This run uses the IHP SG13G2 PDK with a modified .lib file. The gates' delay, capacitance and power values were changed, so the results differ from those of the original IHP SG13G2. The other PDK files (.lef, .gds, wire RC) are unchanged.

==> config.mk <==
export PLATFORM = ihp-sg13g2
export DESIGN_NAME = plab4_net_inject_sched
export DESIGN_NICKNAME = d
export VERILOG_FILES = /design/src/rtl/plab4_net_inject_sched.sv
export SDC_FILE = /design/constraint.sdc
export NUM_CORES = 1
export LEC_CHECK = 0
export ABC_AREA = 1
export ABC_CLOCK_PERIOD_IN_PS = 1600
export BUFFER_PORTS_ARGS = -buffer_cell sg13g2_buf_2
export CORE_ASPECT_RATIO = 1.5
export CORE_MARGIN = 25
export CORE_UTILIZATION = 45
export CTS_CLUSTER_DIAMETER = 150
export DETAILED_ROUTE_END_ITERATION = 8
export HOLD_SLACK_MARGIN = 0.12
export LIB_FILES = /design/modified/sg13g2_stdcell_typ_1p20V_25C.lib
export MAX_ROUTING_LAYER = Metal4
export PLACE_DENSITY_LB_ADDON = 0.05
export SYNTH_ARGS = -nofsm -noshare
export SYNTH_HDL_FRONTEND = slang
export SYNTH_SLANG_ARGS = --single-unit
export TNS_END_PERCENT = 30
==> constraint.sdc <==
create_clock -name clk -period 1.6 [get_ports clk]
set_input_delay 0.16 -clock clk [delete_from_list [all_inputs] [get_ports clk]]
set_output_delay 0.16 -clock clk [all_outputs]
set_load 0.05 [all_outputs]
==> src/rtl/plab4_net_inject_sched.sv <==
// Shares one ring-network injection port among p_num_reqs requesters through a one-entry buffer.
// Define PLAB4_NET_INJECT_SCHED_TDMA_EN for TDMA slots; round-robin arbitration otherwise.
module plab4_net_inject_sched #(
  parameter int unsigned p_num_reqs      = 4,
  parameter int unsigned p_payload_nbits = 32,
  parameter int unsigned p_opaque_nbits  = 3,
  parameter int unsigned p_srcdest_nbits = 3,
  parameter int unsigned p_slot_cycles   = 4,
  localparam int unsigned c_net_msg_nbits =
    p_payload_nbits + p_opaque_nbits + 2 * p_srcdest_nbits,
  localparam int unsigned c_id_nbits = $clog2(p_num_reqs)
) (
  input  logic                                  clk,
  input  logic                                  reset_n,
  input  logic [p_num_reqs-1:0]                 req_val,
  output logic [p_num_reqs-1:0]                 req_rdy,
  input  logic [p_num_reqs*c_net_msg_nbits-1:0] req_msg,
  output logic                                  net_val,
  input  logic                                  net_rdy,
  output logic [c_net_msg_nbits-1:0]            net_msg,
  output logic [c_id_nbits-1:0]                 net_id,
  output logic [c_id_nbits-1:0]                 slot_owner
);

  if (p_num_reqs < 2 || p_slot_cycles < 2) begin : g_bad_cfg
    $error("plab4_net_inject_sched: p_num_reqs and p_slot_cycles must be at least 2");
  end

  logic                       full_q, full_d;
  logic [c_net_msg_nbits-1:0] msg_q, msg_d;
  logic [c_id_nbits-1:0]      id_q, id_d;

  logic [c_id_nbits-1:0]      sel;
  logic                       eligible;
  logic                       can_accept;
  logic                       xfer;
  logic                       deq;

`ifdef PLAB4_NET_INJECT_SCHED_TDMA_EN
  localparam int unsigned c_cnt_nbits = $clog2(p_slot_cycles);

  logic [c_cnt_nbits-1:0] cnt_q, cnt_d;
  logic [c_id_nbits-1:0]  owner_q, owner_d;
  logic                   slot_last;

  // Last cycle of every slot is a guard cycle: nothing is accepted.
  assign slot_last = (cnt_q == c_cnt_nbits'(p_slot_cycles - 1));

  always_comb begin
    cnt_d   = cnt_q + 1'b1;
    owner_d = owner_q;
    if (slot_last) begin
      cnt_d   = '0;
      owner_d = (owner_q == c_id_nbits'(p_num_reqs - 1)) ? '0 : owner_q + 1'b1;
    end
  end

  assign sel        = owner_q;
  assign eligible   = !slot_last;
  assign slot_owner = owner_q;

  always_ff @(posedge clk or negedge reset_n) begin
    if (!reset_n) begin
      cnt_q   <= '0;
      owner_q <= '0;
    end else begin
      cnt_q   <= cnt_d;
      owner_q <= owner_d;
    end
  end
`else
  logic [c_id_nbits-1:0] ptr_q, ptr_d;
  logic [c_id_nbits:0]   scan;

  // Scan ptr, ptr+1, ... with an explicit wrap so non-power-of-two counts stay legal.
  always_comb begin
    sel      = ptr_q;
    eligible = 1'b0;
    scan     = '0;
    for (int k = 0; k < int'(p_num_reqs); k++) begin
      scan = {1'b0, ptr_q} + (c_id_nbits + 1)'(k);
      if (scan >= (c_id_nbits + 1)'(p_num_reqs)) begin
        scan = scan - (c_id_nbits + 1)'(p_num_reqs);
      end
      if (!eligible && req_val[scan[c_id_nbits-1:0]]) begin
        eligible = 1'b1;
        sel      = scan[c_id_nbits-1:0];
      end
    end
  end

  always_comb begin
    ptr_d = ptr_q;
    if (xfer) begin
      ptr_d = (sel == c_id_nbits'(p_num_reqs - 1)) ? '0 : sel + 1'b1;
    end
  end

  assign slot_owner = ptr_q;

  always_ff @(posedge clk or negedge reset_n) begin
    if (!reset_n) begin
      ptr_q <= '0;
    end else begin
      ptr_q <= ptr_d;
    end
  end
`endif

  assign can_accept = !full_q || net_rdy;
  assign deq        = full_q && net_rdy;

  // Gated by reset_n so no requester sees a handshake while reset is held.
  always_comb begin
    req_rdy = '0;
    if (reset_n && can_accept && eligible) begin
      req_rdy[sel] = 1'b1;
    end
  end

  assign xfer = req_val[sel] && req_rdy[sel];

  always_comb begin
    full_d = full_q;
    msg_d  = msg_q;
    id_d   = id_q;
    if (xfer) begin
      full_d = 1'b1;
      msg_d  = req_msg[sel * c_net_msg_nbits +: c_net_msg_nbits];
      id_d   = sel;
    end else if (deq) begin
      full_d = 1'b0;
    end
  end

  always_ff @(posedge clk or negedge reset_n) begin
    if (!reset_n) begin
      full_q <= 1'b0;
      msg_q  <= '0;
      id_q   <= '0;
    end else begin
      full_q <= full_d;
      msg_q  <= msg_d;
      id_q   <= id_d;
    end
  end

  assign net_val = full_q;
  assign net_msg = msg_q;
  assign net_id  = id_q;

endmodule
==> ihp-sg13g2_excerpts/config.mk <==
# From ihp-sg13g2/config.mk (excerpt)
# The design's config.mk overrides what is set with ?=.
export DONT_USE_CELLS += \
sg13g2_lgcp_1 \
sg13g2_sighold \
sg13g2_slgcp_1 \
sg13g2_dfrbp_2
export IO_PLACER_V ?= Metal2
export IO_PLACER_H ?= Metal3
export CORE_MARGIN ?= 17.5
export PLACE_DENSITY ?= 0.65
export MIN_ROUTING_LAYER    ?= Metal2
export MAX_ROUTING_LAYER    ?= Metal5
==> ihp-sg13g2_excerpts/tech.lef <==
# From ihp-sg13g2/lef/sg13g2_tech.lef (excerpt)
LAYER Metal2
  TYPE ROUTING ;
  DIRECTION VERTICAL ;
  PITCH 0.48 ;
  WIDTH 0.20 ;
END Metal2
LAYER Metal3
  TYPE ROUTING ;
  DIRECTION HORIZONTAL ;
  PITCH 0.42 ;
  WIDTH 0.20 ;
END Metal3
LAYER Metal4
  TYPE ROUTING ;
  DIRECTION VERTICAL ;
  PITCH 0.48 ;
  WIDTH 0.20 ;
END Metal4
LAYER Metal5
  TYPE ROUTING ;
  DIRECTION HORIZONTAL ;
  PITCH 0.42 ;
  WIDTH 0.20 ;
END Metal5
# From ihp-sg13g2/lef/sg13g2_stdcell.lef (excerpt)
SITE CoreSite
  CLASS CORE ;
  SIZE 0.48 BY 3.78 ;
END CoreSite
==> ihp-sg13g2_excerpts/setRC.tcl <==
# From ihp-sg13g2/setRC.tcl (excerpt)
# Resistance in kohm and capacitance in pF, per um of wire. Final timing uses extracted values instead.
set_layer_rc -layer Metal2 -resistance 2.53519E-03 -capacitance 1.69121E-04
set_layer_rc -layer Metal3 -resistance 1.54329E-03 -capacitance 1.82832E-04
set_layer_rc -layer Metal4 -resistance 6.31424E-04 -capacitance 1.66454E-04
set_layer_rc -layer Metal5 -resistance 6.84051E-04 -capacitance 8.57431E-05
set_wire_rc -signal -resistance 2.07259E-03 -capacitance 1.73072E-04
set_wire_rc -clock -resistance 2.48603E-03 -capacitance 1.44812E-04
==> ihp-sg13g2_excerpts/modified/cells.lib <==
/* modified .lib: these are not the original PDK's values */
/* Excerpt of the modified library that the flow read. It holds, for a selection of cell families,
   the type with the most instances after synthesis of the first run. It also covers part of the
   worst setup path after layout of the first run. Delay tables are given for some arcs of that
   path, cut to the rows and columns near its slews and loads. The other tables are samples, cut to
   their first index points. Everything else is left out. */
/* /design/modified/sg13g2_stdcell_typ_1p20V_25C.lib (modified) */
library (sg13g2_stdcell_typ_1p20V_25C) {
  delay_model : table_lookup;
  capacitive_load_unit (1,pf);
  leakage_power_unit : "1pW";
  time_unit : "1ns";
  voltage_unit : "1V";
  input_threshold_pct_fall : 50;
  input_threshold_pct_rise : 50;
  nom_voltage : 1.2;
  output_threshold_pct_fall : 50;
  output_threshold_pct_rise : 50;
  slew_lower_threshold_pct_fall : 20;
  slew_lower_threshold_pct_rise : 20;
  slew_upper_threshold_pct_fall : 80;
  slew_upper_threshold_pct_rise : 80;
  power_lut_template (POWER_7x7ds1) {
    variable_1 : input_transition_time;
    variable_2 : total_output_net_capacitance;
  }
  lu_table_template (TIMING_DELAY_7x7ds1) {
    variable_1 : input_net_transition;
    variable_2 : total_output_net_capacitance;
  }
  power_lut_template (passive_POWER_7x1ds1) {
    variable_1 : input_transition_time;
  }
  cell (sg13g2_a21oi_1) {
    area : 9.072;
    cell_leakage_power : 273.6;
    pin (Y) {
      direction : "output";
      function : "!((A1*A2)+B1)";
      timing () {
        related_pin : "A1";
        timing_sense : negative_unate;
        timing_type : combinational;
        cell_rise (TIMING_DELAY_7x7ds1) {
          index_1 ("0.0186, 0.0966");
          index_2 ("0.001, 0.0234, 0.039");
          values ( \
            "0.0520703, 0.19836, 0.298297", \
            "0.0806391, 0.23439, 0.334797" \
          );
        }
      }
    }
    pin (A1) {
      direction : "input";
      capacitance : 0.00298378;
    }
    pin (A2) {
      direction : "input";
      capacitance : 0.003019;
    }
    pin (B1) {
      direction : "input";
      capacitance : 0.00284951;
    }
  }
  cell (sg13g2_buf_1) {
    area : 7.2576;
    pin (X) {
      direction : "output";
      function : "A";
      timing () {
        related_pin : "A";
        timing_sense : positive_unate;
        timing_type : combinational;
        cell_rise (TIMING_DELAY_7x7ds1) {
          index_1 ("0.0186, 0.0966, 0.174");
          index_2 ("0.001, 0.0234");
          values ( \
            "0.054174, 0.125693", \
            "0.090442, 0.162659", \
            "0.113129, 0.186149" \
          );
        }
      }
    }
    pin (A) {
      direction : "input";
      capacitance : 0.0026708;
    }
  }
  cell (sg13g2_buf_2) {
    area : 9.072;
    cell_leakage_power : 352.197;
    pin (X) {
      direction : "output";
      function : "A";
    }
    pin (A) {
      direction : "input";
      capacitance : 0.00309073;
    }
  }
  cell (sg13g2_dfrbpq_1) {
    area : 48.9888;
    cell_leakage_power : 673.881;
    pin (Q) {
      direction : "output";
      function : "IQ";
    }
    pin (CLK) {
      direction : "input";
      capacitance : 0.00296356;
      internal_power () {
        rise_power (passive_POWER_7x1ds1) {
          index_1 ("0.0186, 0.0966");
          values ( \
            "0.0123724, 0.0119398" \
          );
        }
      }
    }
    pin (D) {
      direction : "input";
      capacitance : 0.00151899;
    }
    pin (RESET_B) {
      direction : "input";
      capacitance : 0.00544273;
    }
    ff (IQ,IQN) {
      clear : "RESET_B'";
      clocked_on : "CLK";
      next_state : "D";
    }
  }
  cell (sg13g2_dfrbpq_2) {
    area : 50.8032;
    pin (Q) {
      direction : "output";
      function : "IQ";
      timing () {
        related_pin : "CLK";
        timing_sense : non_unate;
        timing_type : rising_edge;
        cell_rise (TIMING_DELAY_7x7ds1) {
          index_1 ("0.0186, 0.0966");
          index_2 ("0.0468, 0.078");
          values ( \
            "0.325373, 0.384613", \
            "0.376428, 0.435623" \
          );
        }
      }
    }
    pin (CLK) {
      direction : "input";
      capacitance : 0.00297359;
    }
    pin (D) {
      direction : "input";
      capacitance : 0.00152291;
    }
    pin (RESET_B) {
      direction : "input";
      capacitance : 0.00548987;
    }
    ff (IQ,IQN) {
      clear : "RESET_B'";
      clocked_on : "CLK";
      next_state : "D";
    }
  }
  cell (sg13g2_inv_1) {
    area : 5.4432;
    cell_leakage_power : 112.776;
    pin (Y) {
      direction : "output";
      function : "!(A)";
      timing () {
        related_pin : "A";
        timing_sense : negative_unate;
        timing_type : combinational;
        cell_rise (TIMING_DELAY_7x7ds1) {
          index_1 ("0.0186, 0.0966");
          index_2 ("0.001, 0.0234, 0.039");
          values ( \
            "0.0197421, 0.081501, 0.123012", \
            "0.0382401, 0.122284, 0.165448" \
          );
        }
      }
      internal_power () {
        related_pin : "A";
        rise_power (POWER_7x7ds1) {
          index_1 ("0.0186, 0.0966, 0.174");
          index_2 ("0.001, 0.0234, 0.039");
          values ( \
            "0.00136653, 0.00175728, 0.0017519", \
            "0.00136613, 0.00153977, 0.00160876", \
            "0.00153126, 0.00148964, 0.00153131" \
          );
        }
      }
    }
    pin (A) {
      direction : "input";
      capacitance : 0.00326889;
    }
  }
  cell (sg13g2_nand2_2) {
    area : 10.8864;
    pin (Y) {
      direction : "output";
      function : "!(A*B)";
      timing () {
        related_pin : "A";
        timing_sense : negative_unate;
        timing_type : combinational;
        cell_fall (TIMING_DELAY_7x7ds1) {
          index_1 ("0.0186, 0.0966");
          index_2 ("0.001, 0.0468");
          values ( \
            "0.0308125, 0.142621", \
            "0.0540173, 0.188572" \
          );
        }
      }
      timing () {
        related_pin : "B";
        timing_sense : negative_unate;
        timing_type : combinational;
        cell_rise (TIMING_DELAY_7x7ds1) {
          index_1 ("0.0186, 0.0966, 0.174");
          index_2 ("0.001, 0.0468");
          values ( \
            "0.0273201, 0.10026", \
            "0.0541377, 0.148189", \
            "0.0679313, 0.186531" \
          );
        }
        cell_fall (TIMING_DELAY_7x7ds1) {
          index_1 ("0.0186, 0.0966");
          index_2 ("0.001, 0.0468");
          values ( \
            "0.0372292, 0.147835", \
            "0.0636646, 0.18887" \
          );
        }
      }
    }
    pin (A) {
      direction : "input";
      capacitance : 0.00525612;
    }
    pin (B) {
      direction : "input";
      capacitance : 0.00537034;
    }
  }
  cell (sg13g2_nand3_1) {
    area : 9.072;
    cell_leakage_power : 199.653;
    pin (Y) {
      direction : "output";
      function : "!(A*B*C)";
      timing () {
        related_pin : "A";
        timing_sense : negative_unate;
        timing_type : combinational;
        cell_fall (TIMING_DELAY_7x7ds1) {
          index_1 ("0.0186, 0.0966");
          index_2 ("0.001, 0.0234, 0.039");
          values ( \
            "0.0487619, 0.20007, 0.30337", \
            "0.0770569, 0.24096, 0.344848" \
          );
        }
      }
      internal_power () {
        related_pin : "C";
        rise_power (POWER_7x7ds1) {
          index_1 ("0.0186, 0.0966");
          index_2 ("0.001, 0.0234, 0.039");
          values ( \
            "0.00263106, 0.00264439, 0.00260007", \
            "0.00239354, 0.00252503, 0.00251854" \
          );
        }
      }
    }
    pin (A) {
      direction : "input";
      capacitance : 0.00270698;
    }
    pin (B) {
      direction : "input";
      capacitance : 0.00282892;
    }
    pin (C) {
      direction : "input";
      capacitance : 0.00280042;
    }
  }
  cell (sg13g2_nor2_2) {
    area : 10.8864;
    pin (Y) {
      direction : "output";
      function : "!(A+B)";
      timing () {
        related_pin : "B";
        timing_sense : negative_unate;
        timing_type : combinational;
        cell_rise (TIMING_DELAY_7x7ds1) {
          index_1 ("0.0186, 0.0966");
          index_2 ("0.001, 0.0234");
          values ( \
            "0.0391367, 0.12514", \
            "0.064997, 0.167885" \
          );
        }
      }
    }
    pin (A) {
      direction : "input";
      capacitance : 0.00731218;
    }
    pin (B) {
      direction : "input";
      capacitance : 0.00706144;
    }
  }
  cell (sg13g2_nor2b_1) {
    area : 9.072;
    cell_leakage_power : 160.217;
    pin (Y) {
      direction : "output";
      function : "!(A+!B_N)";
    }
    pin (A) {
      direction : "input";
      capacitance : 0.00368358;
    }
    pin (B_N) {
      direction : "input";
      capacitance : 0.00285507;
    }
  }
  cell (sg13g2_o21ai_1) {
    area : 9.072;
    cell_leakage_power : 265.944;
    pin (Y) {
      direction : "output";
      function : "!((A1+A2)*B1)";
      timing () {
        related_pin : "A1";
        timing_sense : negative_unate;
        timing_type : combinational;
        cell_rise (TIMING_DELAY_7x7ds1) {
          index_1 ("0.0186, 0.0966, 0.174");
          index_2 ("0.001, 0.0234, 0.039");
          values ( \
            "0.0782046, 0.261644, 0.387251", \
            "0.111558, 0.299557, 0.425496", \
            "0.133244, 0.332005, 0.458405" \
          );
        }
      }
    }
    pin (A1) {
      direction : "input";
      capacitance : 0.00367499;
    }
    pin (A2) {
      direction : "input";
      capacitance : 0.00364125;
    }
    pin (B1) {
      direction : "input";
      capacitance : 0.0034985;
    }
  }
  cell (sg13g2_xnor2_1) {
    area : 14.5152;
    cell_leakage_power : 461.598;
    pin (Y) {
      direction : "output";
      function : "!(A^B)";
      timing () {
        related_pin : "A";
        timing_sense : non_unate;
        timing_type : combinational;
        cell_rise (TIMING_DELAY_7x7ds1) {
          index_1 ("0.0186, 0.0966");
          index_2 ("0.001, 0.0234, 0.039");
          values ( \
            "0.0674512, 0.231155, 0.34267", \
            "0.101603, 0.271043, 0.38301" \
          );
        }
      }
    }
    pin (A) {
      direction : "input";
      capacitance : 0.00505961;
    }
    pin (B) {
      direction : "input";
      capacitance : 0.00457948;
    }
  }
}
The following results are with the modified .lib, not the original.
Word-level counts from Yosys, hierarchy flattened
Index checks and enable logic that the tools add are counted.
{ "totals": {"register_bits": 46, "output_inout_bits": 50, "elab_cells": 69} }
{ "classes": {"n_addsub": 8, "mul": 1, "n_lt_le_gt_ge": 10, "n_eq_ne": 1, "shifts": 1, "muxes": 30, "n_reduce_logical": 14} }
{ "ops": {"columns": ["operator", "n"], "rows": [
  ["variable part select 164 x 9 -> 41 bit", 1],
  ["2-to-1 mux 2 bit", 9],
  ["< comparator 2 x 3 -> 1 bit, second input constant", 5],
  ["2-to-1 mux 1 bit", 13],
  ["binary-select mux 1 bit (select 2 bit)", 6],
  ["greater-or-equal comparator 3 bit, second input constant", 3],
  ["logical AND 1 bit", 8],
  ["multiplier 2 x 6 -> 8 bit, second input constant", 1],
  ["subtractor 2 x 1 -> 2 bit, second input constant", 4],
  ["adder 2 x 2 -> 3 bit, second input constant", 2],
  ["zero test 1 bit", 4],
  ["2-to-1 mux 4 bit", 1],
  ["adder 2 x 1 -> 3 bit, second input constant", 1],
  ["greater-or-equal comparator 2 x 3 -> 1 bit, second input constant", 1],
  ["adder 2 x 1 -> 2 bit, second input constant", 1],
  ["demux 1 bit (select 2 bit)", 1],
  ["equality test 2 bit, second input constant", 1],
  ["greater-or-equal comparator 2 x 1 -> 1 bit, second input constant", 1],
  ["nonzero test 2 bit", 1],
  ["logical OR 1 bit", 1]
]} }

Depth between registers and ports, before layout
Gate-level depths: netlist of the first run.
{ "depth": {"ltp_word": 23, "ltp_mapped": 20, "mapped_depth_nobuf": 16} }

Least setup slack after synthesis of the first run
No wires, ideal clock.
{ "synth_timing": {"path_kind": "register -> register", "startpoint": "register ptr_q[0], in the netlist slot_owner[0]", "endpoint": "register ptr_q[1], in the netlist slot_owner[1]", "setup_time_ns": 0.167, "t_arrival_ns": 2.130, "setup_slack_ns": -0.697, "path_stages_with_launch": 14, "n_path_buf": 2, "period_less_slack_ns": 2.297, "path_cell_list": "dfrbpq_1 -> buf_8 -> xnor2_1 -> nand2_1 -> nand2_1 -> nand4_1 -> nand2_2 -> nand2_2 -> nand2_2 -> buf_8 -> nand2_2 -> nor2_1 -> a21oi_1 -> nand2_1"} }
{ "synth_between": {"elab_chain_len": 22, "elab_cells_between_ends": 52} }
{ "synth_rtl": {"columns": ["item", "line_no", "source"], "rows": [
  ["start, declared", "72", "logic [c_id_nbits-1:0] ptr_q, ptr_d;"],
  ["start signal, assigned", "105", "ptr_q <= ptr_d;"],
  ["parallel branches: the longest is 18 deep, another holds adder 2 x 1 -> 3 bit", null, null],
  ["2-to-1 mux 4 bit *", "116", "if (reset_n && can_accept && eligible) begin"],
  ["named net req_rdy[2]", "16", "output logic [p_num_reqs-1:0] req_rdy,"],
  ["binary-select mux 1 bit (select 2 bit) *", "121", "assign xfer = req_val[sel] && req_rdy[sel];"],
  ["2-to-1 mux 1 bit (implied by the code) *", "121", null],
  ["logical AND 1 bit *", "121", null]
]} }
Mark *: on every way through the listed nets, which the timed path passes. The select of a mux whose other input is x is not followed.
A chain may end at the register's enable or synchronous reset.

Worst setup path after layout of the first run
{ "layout_timing": {"startpoint": "register ptr_q[0], in the netlist slot_owner[0]", "endpoint": "output port req_rdy[0]"} }
{ "layout_between": {"elab_chain_len": 19, "elab_cells_between_ends": 44} }
{ "layout_rtl": {"columns": ["item", "line_no"], "rows": [
  ["parallel branches: the longest is 18 deep, another holds adder 2 x 1 -> 3 bit", null],
  ["2-to-1 mux 4 bit *", "116"],
  ["end, declared", "16"]
]} }
Mark *: on every way between the ends. The select of a mux whose other input is x is not followed.

Cells and area after synthesis of the first run, for the excerpt's cell types
{ "synth_cells_by_type": {"columns": ["cell_type", "n", "area_um2"], "rows": [
  ["nand3_1", 132, 1197.5],
  ["inv_1", 130, 707.6],
  ["dfrbpq_1", 46, 2253.5],
  ["o21ai_1", 43, 390.1],
  ["nor2b_1", 41, 372.0],
  ["a21oi_1", 25, 226.8],
  ["buf_2", 18, 163.3],
  ["nand2_2", 13, 141.5],
  ["buf_1", 6, 43.5],
  ["xnor2_1", 1, 14.5],
  ["nor2_2", 1, 10.9],
  ["other types (11)", 166, 1752.7],
  ["total", 622, 7273.9]
]} }

Worst setup path after layout of the first run, arc by arc
Extracted parasitics: loads include the wires, and delays are computed at the effective capacitance, not at the whole load.
{ "layout_launch": {"path_kind": "register -> output", "launch_clock_arrival_ns": 0.2039} }
{ "layout_path_arcs": {"columns": ["cell_type", "pins", "edges", "input_wire_delay_ns", "input_transition_ns", "fanout", "output_load_pF", "arc_delay_ns"], "rows": [
  ["dfrbpq_2", "CLK -> Q", "rise -> rise", 0.0000, 0.0320, 7, 0.0481, 0.3360],
  ["buf_8", "A -> X", "rise -> rise", 0.0005, 0.1423, 3, 0.0158, 0.1244],
  ["nand2_2", "B -> Y", "rise -> fall", 0.0002, 0.0297, 1, 0.0070, 0.0557],
  ["nand2_2", "B -> Y", "fall -> rise", 0.0001, 0.0382, 2, 0.0127, 0.0540],
  ["nand2_2", "A -> Y", "rise -> fall", 0.0002, 0.0510, 1, 0.0074, 0.0573],
  ["nand2_2", "A -> Y", "fall -> rise", 0.0001, 0.0431, 3, 0.0160, 0.0559],
  ["buf_1", "A -> X", "rise -> rise", 0.0002, 0.0559, 1, 0.0047, 0.0833],
  ["buf_1", "A -> X", "rise -> rise", 0.0000, 0.0325, 1, 0.0034, 0.0684],
  ["nand3_1", "A -> Y", "rise -> fall", 0.0000, 0.0265, 2, 0.0091, 0.1070],
  ["nand2b_1", "B -> Y", "fall -> rise", 0.0001, 0.1104, 1, 0.0088, 0.0938],
  ["nand2_2", "A -> Y", "rise -> fall", 0.0002, 0.0711, 1, 0.0069, 0.0628],
  ["nand2_2", "A -> Y", "fall -> rise", 0.0001, 0.0458, 3, 0.0380, 0.0964],
  ["buf_8", "A -> X", "rise -> rise", 0.0007, 0.1115, 5, 0.0320, 0.1206],
  ["nand2_2", "B -> Y", "rise -> fall", 0.0004, 0.0355, 2, 0.0103, 0.0659],
  ["buf_2", "A -> X", "fall -> fall", 0.0001, 0.0595, 1, 0.0083, 0.0982],
  ["nor2_2", "B -> Y", "fall -> rise", 0.0001, 0.0293, 1, 0.0178, 0.1089],
  ["buf_8", "A -> X", "rise -> rise", 0.0003, 0.1152, 1, 0.0554, 0.1319]
]} }
{ "layout_capture": {"t_arrival_ns": 1.9287, "required_time_ns": 1.4400, "setup_slack_ns": -0.4887} }

The following results are with the modified .lib, not the original.
==> results.toml, run 1 <==
[clock_network]
clk_pin_slew_worst_paths_ns = 0.03
clockRootBuffer = "buf_8"
hold_buffers = 0
h-tree-depth = 3
clock_latency_ns = 0.21
cts_tree = "built"
cts.path.max_buffers = 2
cts_sinks = 46
cts_made_buffers = 9

[grt]
grt_overflow = 0
grt_usage = 0.137
busiest_layer = "Metal2"
first_global_vias = 4921
antenna_found_initial = 0
use_metal3 = 0.148
use_metal2 = 0.259
metal4_usage = 0.00144
grt_pass1_wl_mm = 34.4
grt_max_degree = 9

[die]
start_util = 0.466
fp.dieArea_um2 = 31600
nWellTaps = 0
die_w_um = 154
coreArea_um2 = 15600
num_io_pins = 221
num_rows = 40
die_y_um = 206

[sta]
fanout_violations = 0
setup_tns_ns = -21.06
setup_viol = 49
fin_crit_ns = 2.09
rsz0062_at_grt = "yes"
final_max_slew_viol_count = 0
fmaxAchievable_mhz = 479
slew-limit-headroom = 0.893
finClkSkew_ns = 0.00448
fin_ws_ns = -0.489
tightest_slew_ns = 0.269
finalCritPeriodShare = 1.31
hold_viol_final = 0

[synth]
ys_types = 22
syn_inst = 622
yosys_warnings = 1
syn_nets = 793
syn_area_per_cell_um2 = 11.7
syn_area_um2 = 7270
synth_seq_area_share = 0.310
synth-seq-cells = 46

[route]
drt-initial-drc-count = 301
drt_pass1_iterations = 6
ant_nets = 0
routed_via_density = 5.22
drc = 0
vias = 4880
wl_mm = 23.6
wire_per_inst_um = 25.3

[placed_design]
dp_hpwl_mm = 19.9
place_ws_ns = -0.436
io_buffers = 220
routabilityCongestion = 0.752
place_area_um2 = 9850

[setup_path]
crit_path_max_fanout = 7
reg2reg_from = "slot_owner[0]"
critical_path_required_ns = 1.44
worstSetupPathType = "flop to output port"
r2r_end = "net_msg[15]"
cp.arrival_ns = 1.93
critPathCaptureType = "output port"
start_kind = "flop"
r2r_slack_ns = -0.47
rr_worst_depth = 18

[final_layout]
layout-drive-gt1-share = 0.409
multi_input_comb_area_um2 = 3720
fillers = 862
antenna_cells = 0
fin_area_um2 = 10700
areaGrowthSynthToFinish_pct = 46.5
fin_util = 0.683
seqCellArea_um2 = 2260
finalNetCount = 1101

[min_path]
min_from = "net_rdy"
holdPathEnd = "net_val"
hold_depth = 3
hold_path.class = "primary input to flop"

[outcome]
violations = "negative setup slack"
status = "complete, but fails checks"

[run]
cap_violations = 0
==> cells in the final DEF, fill, tap and decap left out <==
cell type,n
a21o_1,1
a21oi_1,25
a21oi_2,19
buf_1,50
buf_16,1
buf_2,249
buf_4,14
buf_8,44
dfrbpq_1,44
dfrbpq_2,2
inv_1,127
inv_2,2
inv_4,4
inv_8,1
nand2_1,55
nand2_2,31
nand2b_1,43
nand2b_2,1
nand3_1,132
nand4_1,1
nor2_1,1
nor2_2,3
nor2b_1,30
nor2b_2,11
o21ai_1,43
xnor2_1,1
==> flip-flops by register name, summed over array words and instances (netlist names) <==
| name | flops |
|---|---|
| net_val | 1 |
| net_id | 2 |
| net_msg | 41 |
| slot_owner | 2 |
==> through the flow <==
step	cells	hold WS, ns
finish	935	0.214
global route	935	0.216
CTS	931	0.184
detailed placement	899	0.370
global placement	899	0.367
floorplan	622	0.292
==> critical path: stages (launching register included) <==
cell and delay [ns]:
dfrbpq_2 0.34, buf_8 0.12, nand2_2 0.06, nand2_2 0.05, nand2_2 0.06, nand2_2 0.06, buf_1 0.08, buf_1 0.07
nand3_1 0.11, nand2b_1 0.09, nand2_2 0.06, nand2_2 0.10, buf_8 0.12, nand2_2 0.07, buf_2 0.10, nor2_2 0.11
buf_8 0.13
==> cell usage after synthesis (all sizes together) <==
cell / count / area share
a21o: 1 / 0.0017
a21oi: 44 / 0.069
buf: 45 / 0.092
dfrbpq: 46 / 0.31
inv: 134 / 0.10
nand2: 86 / 0.092
nand2b: 44 / 0.055
nand3: 132 / 0.16
nand4: 1 / 0.0015
nor2: 4 / 0.0045
nor2b: 41 / 0.051
o21ai: 43 / 0.054
xnor2: 1 / 0.0020
==> cell type report <==
class	instances	area share
Multi-Input combinational cell	397	0.349
Timing Repair Buffer	342	0.342
Sequential cell	46	0.212
Inverter	134	0.0720
Clock buffer	16	0.0250
==> per-layer routing <==
metal	vias to the layer above	part of all wire	wire, µm
Metal2	2157	0.53	12600
Metal3	130	0.44	10300
Metal5	-	0	0
Metal4	0	0.030	711
Metal1	2593	-	-
==> cells by family after synthesis <==
kind of cell | count (synthesis) | synth area share
buf+inv | 179 | 0.195
simple gates | 308 | 0.369
flops | 46 | 0.310
xor+xnor | 1 | 0.00200
compound gates | 88 | 0.124
==> worst max-delay path by stage <==
stage	from	to	slack, ns	cells after the start
after floorplan	slot_owner[0]	slot_owner[1]	-0.34	14
after global placement	slot_owner[0]	net_msg[36]	-0.34	16
after detailed placement	slot_owner[0]	net_msg[39]	-0.44	18
after CTS	slot_owner[0]	req_rdy[1]	-0.47	17
after global routing	slot_owner[0]	req_rdy[1]	-0.63	17
final	slot_owner[0]	req_rdy[0]	-0.49	16
==> repair_timing <==
action,4_1_cts,5_1_grt
endpoints found under the setup margin,49,49
pin swaps,10,19
cloned,0,0
setup buffers,16,6
resized for setup,33,37
Power of run 1 is not shown: default switching activity piles up to over one toggle a cycle in this logic, so the estimate is an artifact.
==> run 2: changes to the inputs <==
- CELL_PAD_IN_SITES_DETAIL_PLACEMENT: unset -> 0
- CELL_PAD_IN_SITES_GLOBAL_PLACEMENT: unset -> 1
- CORE_UTILIZATION: 45 -> 31
The following results are with the modified .lib, not the original.
==> results.toml, run 2 (synthesis gave the netlist of run 1 again) <==
[clock_network]
clk_pin_slew_worst_paths_ns = 0.03
h-tree-depth = 3
cts_sinks = 46
clock_latency_ns = 0.21
cts_made_buffers = 9
clockRootBuffer = "buf_8"
cts_tree = "built"
cts.path.max_buffers = 2

[die]
num_rows = 49
fp.dieArea_um2 = 41600
start_util = 0.316
nWellTaps = 0
die_w_um = 175
coreArea_um2 = 23000
num_io_pins = 221
die_y_um = 238

[setup_path]
critical_path.startpoint = "slot_owner[1]"
worstSetupPathType = "flop to output port"
reg2reg_from = "slot_owner[1]"
cp.arrival_ns = 1.90
crit_path_max_fanout = 5
rr_worst_depth = 14
start_kind = "flop"
critPathCaptureType = "output port"
critical_path_required_ns = 1.44

[sta]
finalCritPeriodShare = 1.29
fanout_violations = 0
fin_ws_ns = -0.462
rsz0062_at_grt = "yes"
slew-limit-headroom = 0.884
setup_viol = 49
fin_crit_ns = 2.06
finClkSkew_ns = 0.00318
tightest_slew_ns = 0.290
hold_viol_final = 0
final_max_slew_viol_count = 0
fmaxAchievable_mhz = 485

[route]
wl_mm = 25.4
ant_nets = 0
drc = 0
drt-initial-drc-count = 188
drt_pass1_iterations = 4
wire_per_inst_um = 27.1
vias = 4733
routed_via_density = 5.05

[final_layout]
final_common_cell = "buf_2"
multi_input_comb_area_um2 = 3710
areaGrowthSynthToFinish_pct = 49.0
final_cells = 938
mostFrequentLayoutCells = "buf_2 (237), nand3_1 (132), inv_1 (128)"
layout-drive-gt1-share = 0.402
seqCellArea_um2 = 2260
finalNetCount = 1109
fillers = 1546
antenna_cells = 0
largest_reg_flops = 41

[outcome]
violations = "negative setup slack"
status = "complete, but fails checks"

[placed_design]
dp_cells = 907
dp_hpwl_mm = 21.8
routabilityCongestion = 0.766
io_buffers = 220

[grt]
grt_pass1_wl_mm = 37.1
antenna_found_initial = 0
first_global_vias = 5062
grt_max_degree = 9
grt_usage = 0.112
grt_overflow = 0

[min_path]
hold_depth = 3
min_from = "net_rdy"
hold_path.class = "primary input to flop"

[run]
cap_violations = 0
[run 2: cell types whose count changed in the layout (fill, tap and decap cells not counted), moves of 2 or more]
cell,delta
a21oi_2,+2
buf_4,+3
buf_1,+4
buf_8,+6
nand2_2,-2
buf_2,-12
nor2b_2,-4
buf_16,+2
nand2_1,+2
a21oi_1,-2
nor2b_1,+4
[run 2: layout make-up]
| cell class | instances | area share |
|---|---|---|
| multi-input cells | 397 | 0.343 |
| clock buffers | 11 | 0.0213 |
| flip-flops and latches | 46 | 0.208 |
| inverters | 134 | 0.0706 |
| repair buffers | 350 | 0.357 |
[run 2: worst paths after layout]
check,endpoint,slack (ns)
hold / removal,net_val,0.21
max in group asynchronous,net_msg[22],0.50
hold reg to reg,net_id[0],0.38
min in group asynchronous,net_msg[3],0.48
setup / recovery,req_rdy[2],-0.46
setup reg to reg,net_msg[9],-0.41
[run 2: repair_timing]
| item | CTS | global route |
|---|---|---|
| hold buffers | 0 | 0 |
| pin swaps | 10 | 22 |
| setup buffers | 16 | 6 |
| resized for setup | 42 | 33 |
| endpoints found under the setup margin | 49 | 49 |
[run 2: per-stage QoR]
step,instance area [µm²],setup TNS (ns),worst slack [ns],hold slack [ns],utilization
after global routing,10800,-25.45,-0.609,0.205,0.471
after detailed placement,10000,-25.89,-0.666,0.370,0.435
after floorplan,7350,-11.10,-0.344,0.292,-
after CTS,10600,-18.11,-0.450,0.184,0.461
after global placement,10000,-14.63,-0.372,0.371,0.435
final,10800,-17.91,-0.462,0.211,0.471
[run 2: metal layers]
metal   routed length, µm  track usage  share of wire
Metal4                249            0         0.0098
Metal2              13600        0.199           0.53
Metal5                  0            -              0
Metal3              11600        0.132           0.46
[run 2: worst max-delay path: stages, from the launching register on]
cell and delay [ns]:
dfrbpq_2 0.32, xnor2_1 0.20, nand2_2 0.07, nand2_2 0.08, nor2_2 0.11, nand4_1 0.21, nand2_2 0.09, nand2_2 0.06
nand2_2 0.11, nand2_2 0.11, buf_8 0.11, nor2_2 0.11, buf_8 0.13
Power of run 2 is left out for the same reason.
==> run 3: changes to the inputs <==
- CORE_ASPECT_RATIO: 1.5 -> unset
The following results are with the modified .lib, not the original.
==> results.toml, run 3 (synthesis gave the netlist of run 1 again) <==
[grt]
grt_max_degree = 9
antenna_found_initial = 0
grt_usage = 0.112
grt_overflow = 0
first_global_vias = 5161
grt_pass1_wl_mm = 37.3

[sta]
hold_viol_final = 0
hold_ws_ns = 0.203
fin_ws_ns = -0.460
final_max_slew_viol_count = 0
tightest_slew_ns = 0.293
fmaxAchievable_mhz = 486
setup_viol = 49
rsz0062_at_grt = "yes"
fanout_violations = 0
fin_crit_ns = 2.06
finalCritPeriodShare = 1.29
slew-limit-headroom = 0.883
finClkSkew_ns = 0.00360

[route]
ant_nets = 0
wl_metal2_mm = 13.9
wl_mm = 25.9
wire_per_inst_um = 26.8
drt_pass1_iterations = 4
vias = 4816
dr_wl_metal3_mm = 11.6
wl_metal4_um = 404
routed_via_density = 4.99
drt-initial-drc-count = 223
drc = 0

[die]
num_io_pins = 221
nWellTaps = 0
num_rows = 40
die_w_um = 203
die_y_um = 203
coreArea_um2 = 23100
start_util = 0.315
fp.dieArea_um2 = 41300

[outcome]
violations = "negative setup slack"
status = "complete, but fails checks"

[clock_network]
cts_tree = "built"
cts_made_buffers = 9
clock_latency_ns = 0.21
cts.path.max_buffers = 2
hold_buffers = 0
clockRootBuffer = "buf_8"
h-tree-depth = 3
clk_pin_slew_worst_paths_ns = 0.04
cts_sinks = 46

[setup_path]
path_delay_family = "simple AND/OR/NAND/NOR gates"
critical_path_required_ns = 1.44
start_kind = "flop"
path_cells = "buf_2 > nand2_2 > nand2_2 > nand2_2 > nand2_2 > nor2_2 > nand4_1 > buf_2 > nand2_2 > nand2_2 > nand2_2 > buf_8 > nand2_2 > buf_8 > nor2_2 > buf_8"
crit_buf_inv = 5
cpPeakStageDelay_ns = 0.31
worstSetupPathType = "flop to output port"
crit_path_max_fanout = 8
cp.arrival_ns = 1.90
cp_common_cell = "nand2_2"
critPathCaptureType = "output port"
cpMaxStageDelayCell = "dfrbpq_2"

[placed_design]
dp_hpwl_mm = 21.8
dp_cells = 917
routabilityCongestion = 0.713
io_buffers = 220

[final_layout]
final_common_cell = "buf_2"
areaGrowthSynthToFinish_pct = 56.0
antenna_cells = 0
mostFrequentLayoutCells = "buf_2 (241), nand3_1 (132), inv_1 (127)"
fin_util = 0.492
layout-drive-gt1-share = 0.416
largest_reg_flops = 41
final_cells = 966
finalNetCount = 1132

[run]
cap_violations = 0

[min_path]
hold_path.class = "primary input to flop"
run 3: cell types whose count changed in the layout (fill, tap and decap cells not counted), sizes merged:
cell  delta
buf     +28
run 3: through the flow:
step                      area, µm²  TNS (ns)  worst slack (ns)
after floorplan                7350    -11.10            -0.344
after global placement        10100    -13.73            -0.319
after detailed placement      10100    -16.27            -0.406
after CTS                     10800    -18.78            -0.469
after global routing          11300    -24.22            -0.580
final                         11300    -17.47            -0.460
run 3: worst paths after layout:
kind / to / slack [ns] / cells past startpoint / start
worst min register to register: net_id[0] / 0.38 / 2 / net_id[0]
worst max-delay path: req_rdy[2] / -0.46 / 16 / slot_owner[0]
worst min-delay path: net_val / 0.20 / 3 / net_rdy
min in group asynchronous: net_msg[27] / 0.38 / 2 / reset_n
worst max register to register: net_msg[33] / -0.43 / 19 / slot_owner[0]
max in group asynchronous: net_msg[16] / 0.65 / 4 / reset_n
run 3: metal layers:
layer	global-route usage	part of all wire	vias to the layer above
Metal1	-	-	2649
Metal2	0.195	0.54	2106
Metal3	0.135	0.45	61
Metal4	0	0.016	0
Metal5	-	0	-
run 3: layout make-up:
type | instances | area (µm²)
Inverter | 134 | 767
Clock buffer | 16 | 267
Fill cell | 1520 | 11700
Multi-Input combinational cell | 397 | 3730
Sequential cell | 46 | 2260
Timing Repair Buffer | 373 | 4330
run 3: worst register-to-register path, stage by stage (launching register included):
cell and delay [ns]:
dfrbpq_2 0.31, buf_2 0.12, nand2_2 0.04, nand2_2 0.06, nand2_2 0.04, nand2_2 0.07
nor2_2 0.10, nand4_1 0.12, buf_2 0.13, nand2_2 0.05, nand2_2 0.05, nand2_2 0.06
buf_8 0.10, buf_4 0.10, buf_8 0.08, buf_8 0.09, buf_8 0.08, nand3_1 0.07
nor2b_2 0.12, a21oi_2 0.07
run 3: repair_timing:
item,CTS,global route
gates resized for setup,40,70
cloned,0,0
setup buffers,26,11
setup endpoints to repair,49,49
pin swaps,8,34
Power of run 3 is left out for the same reason.
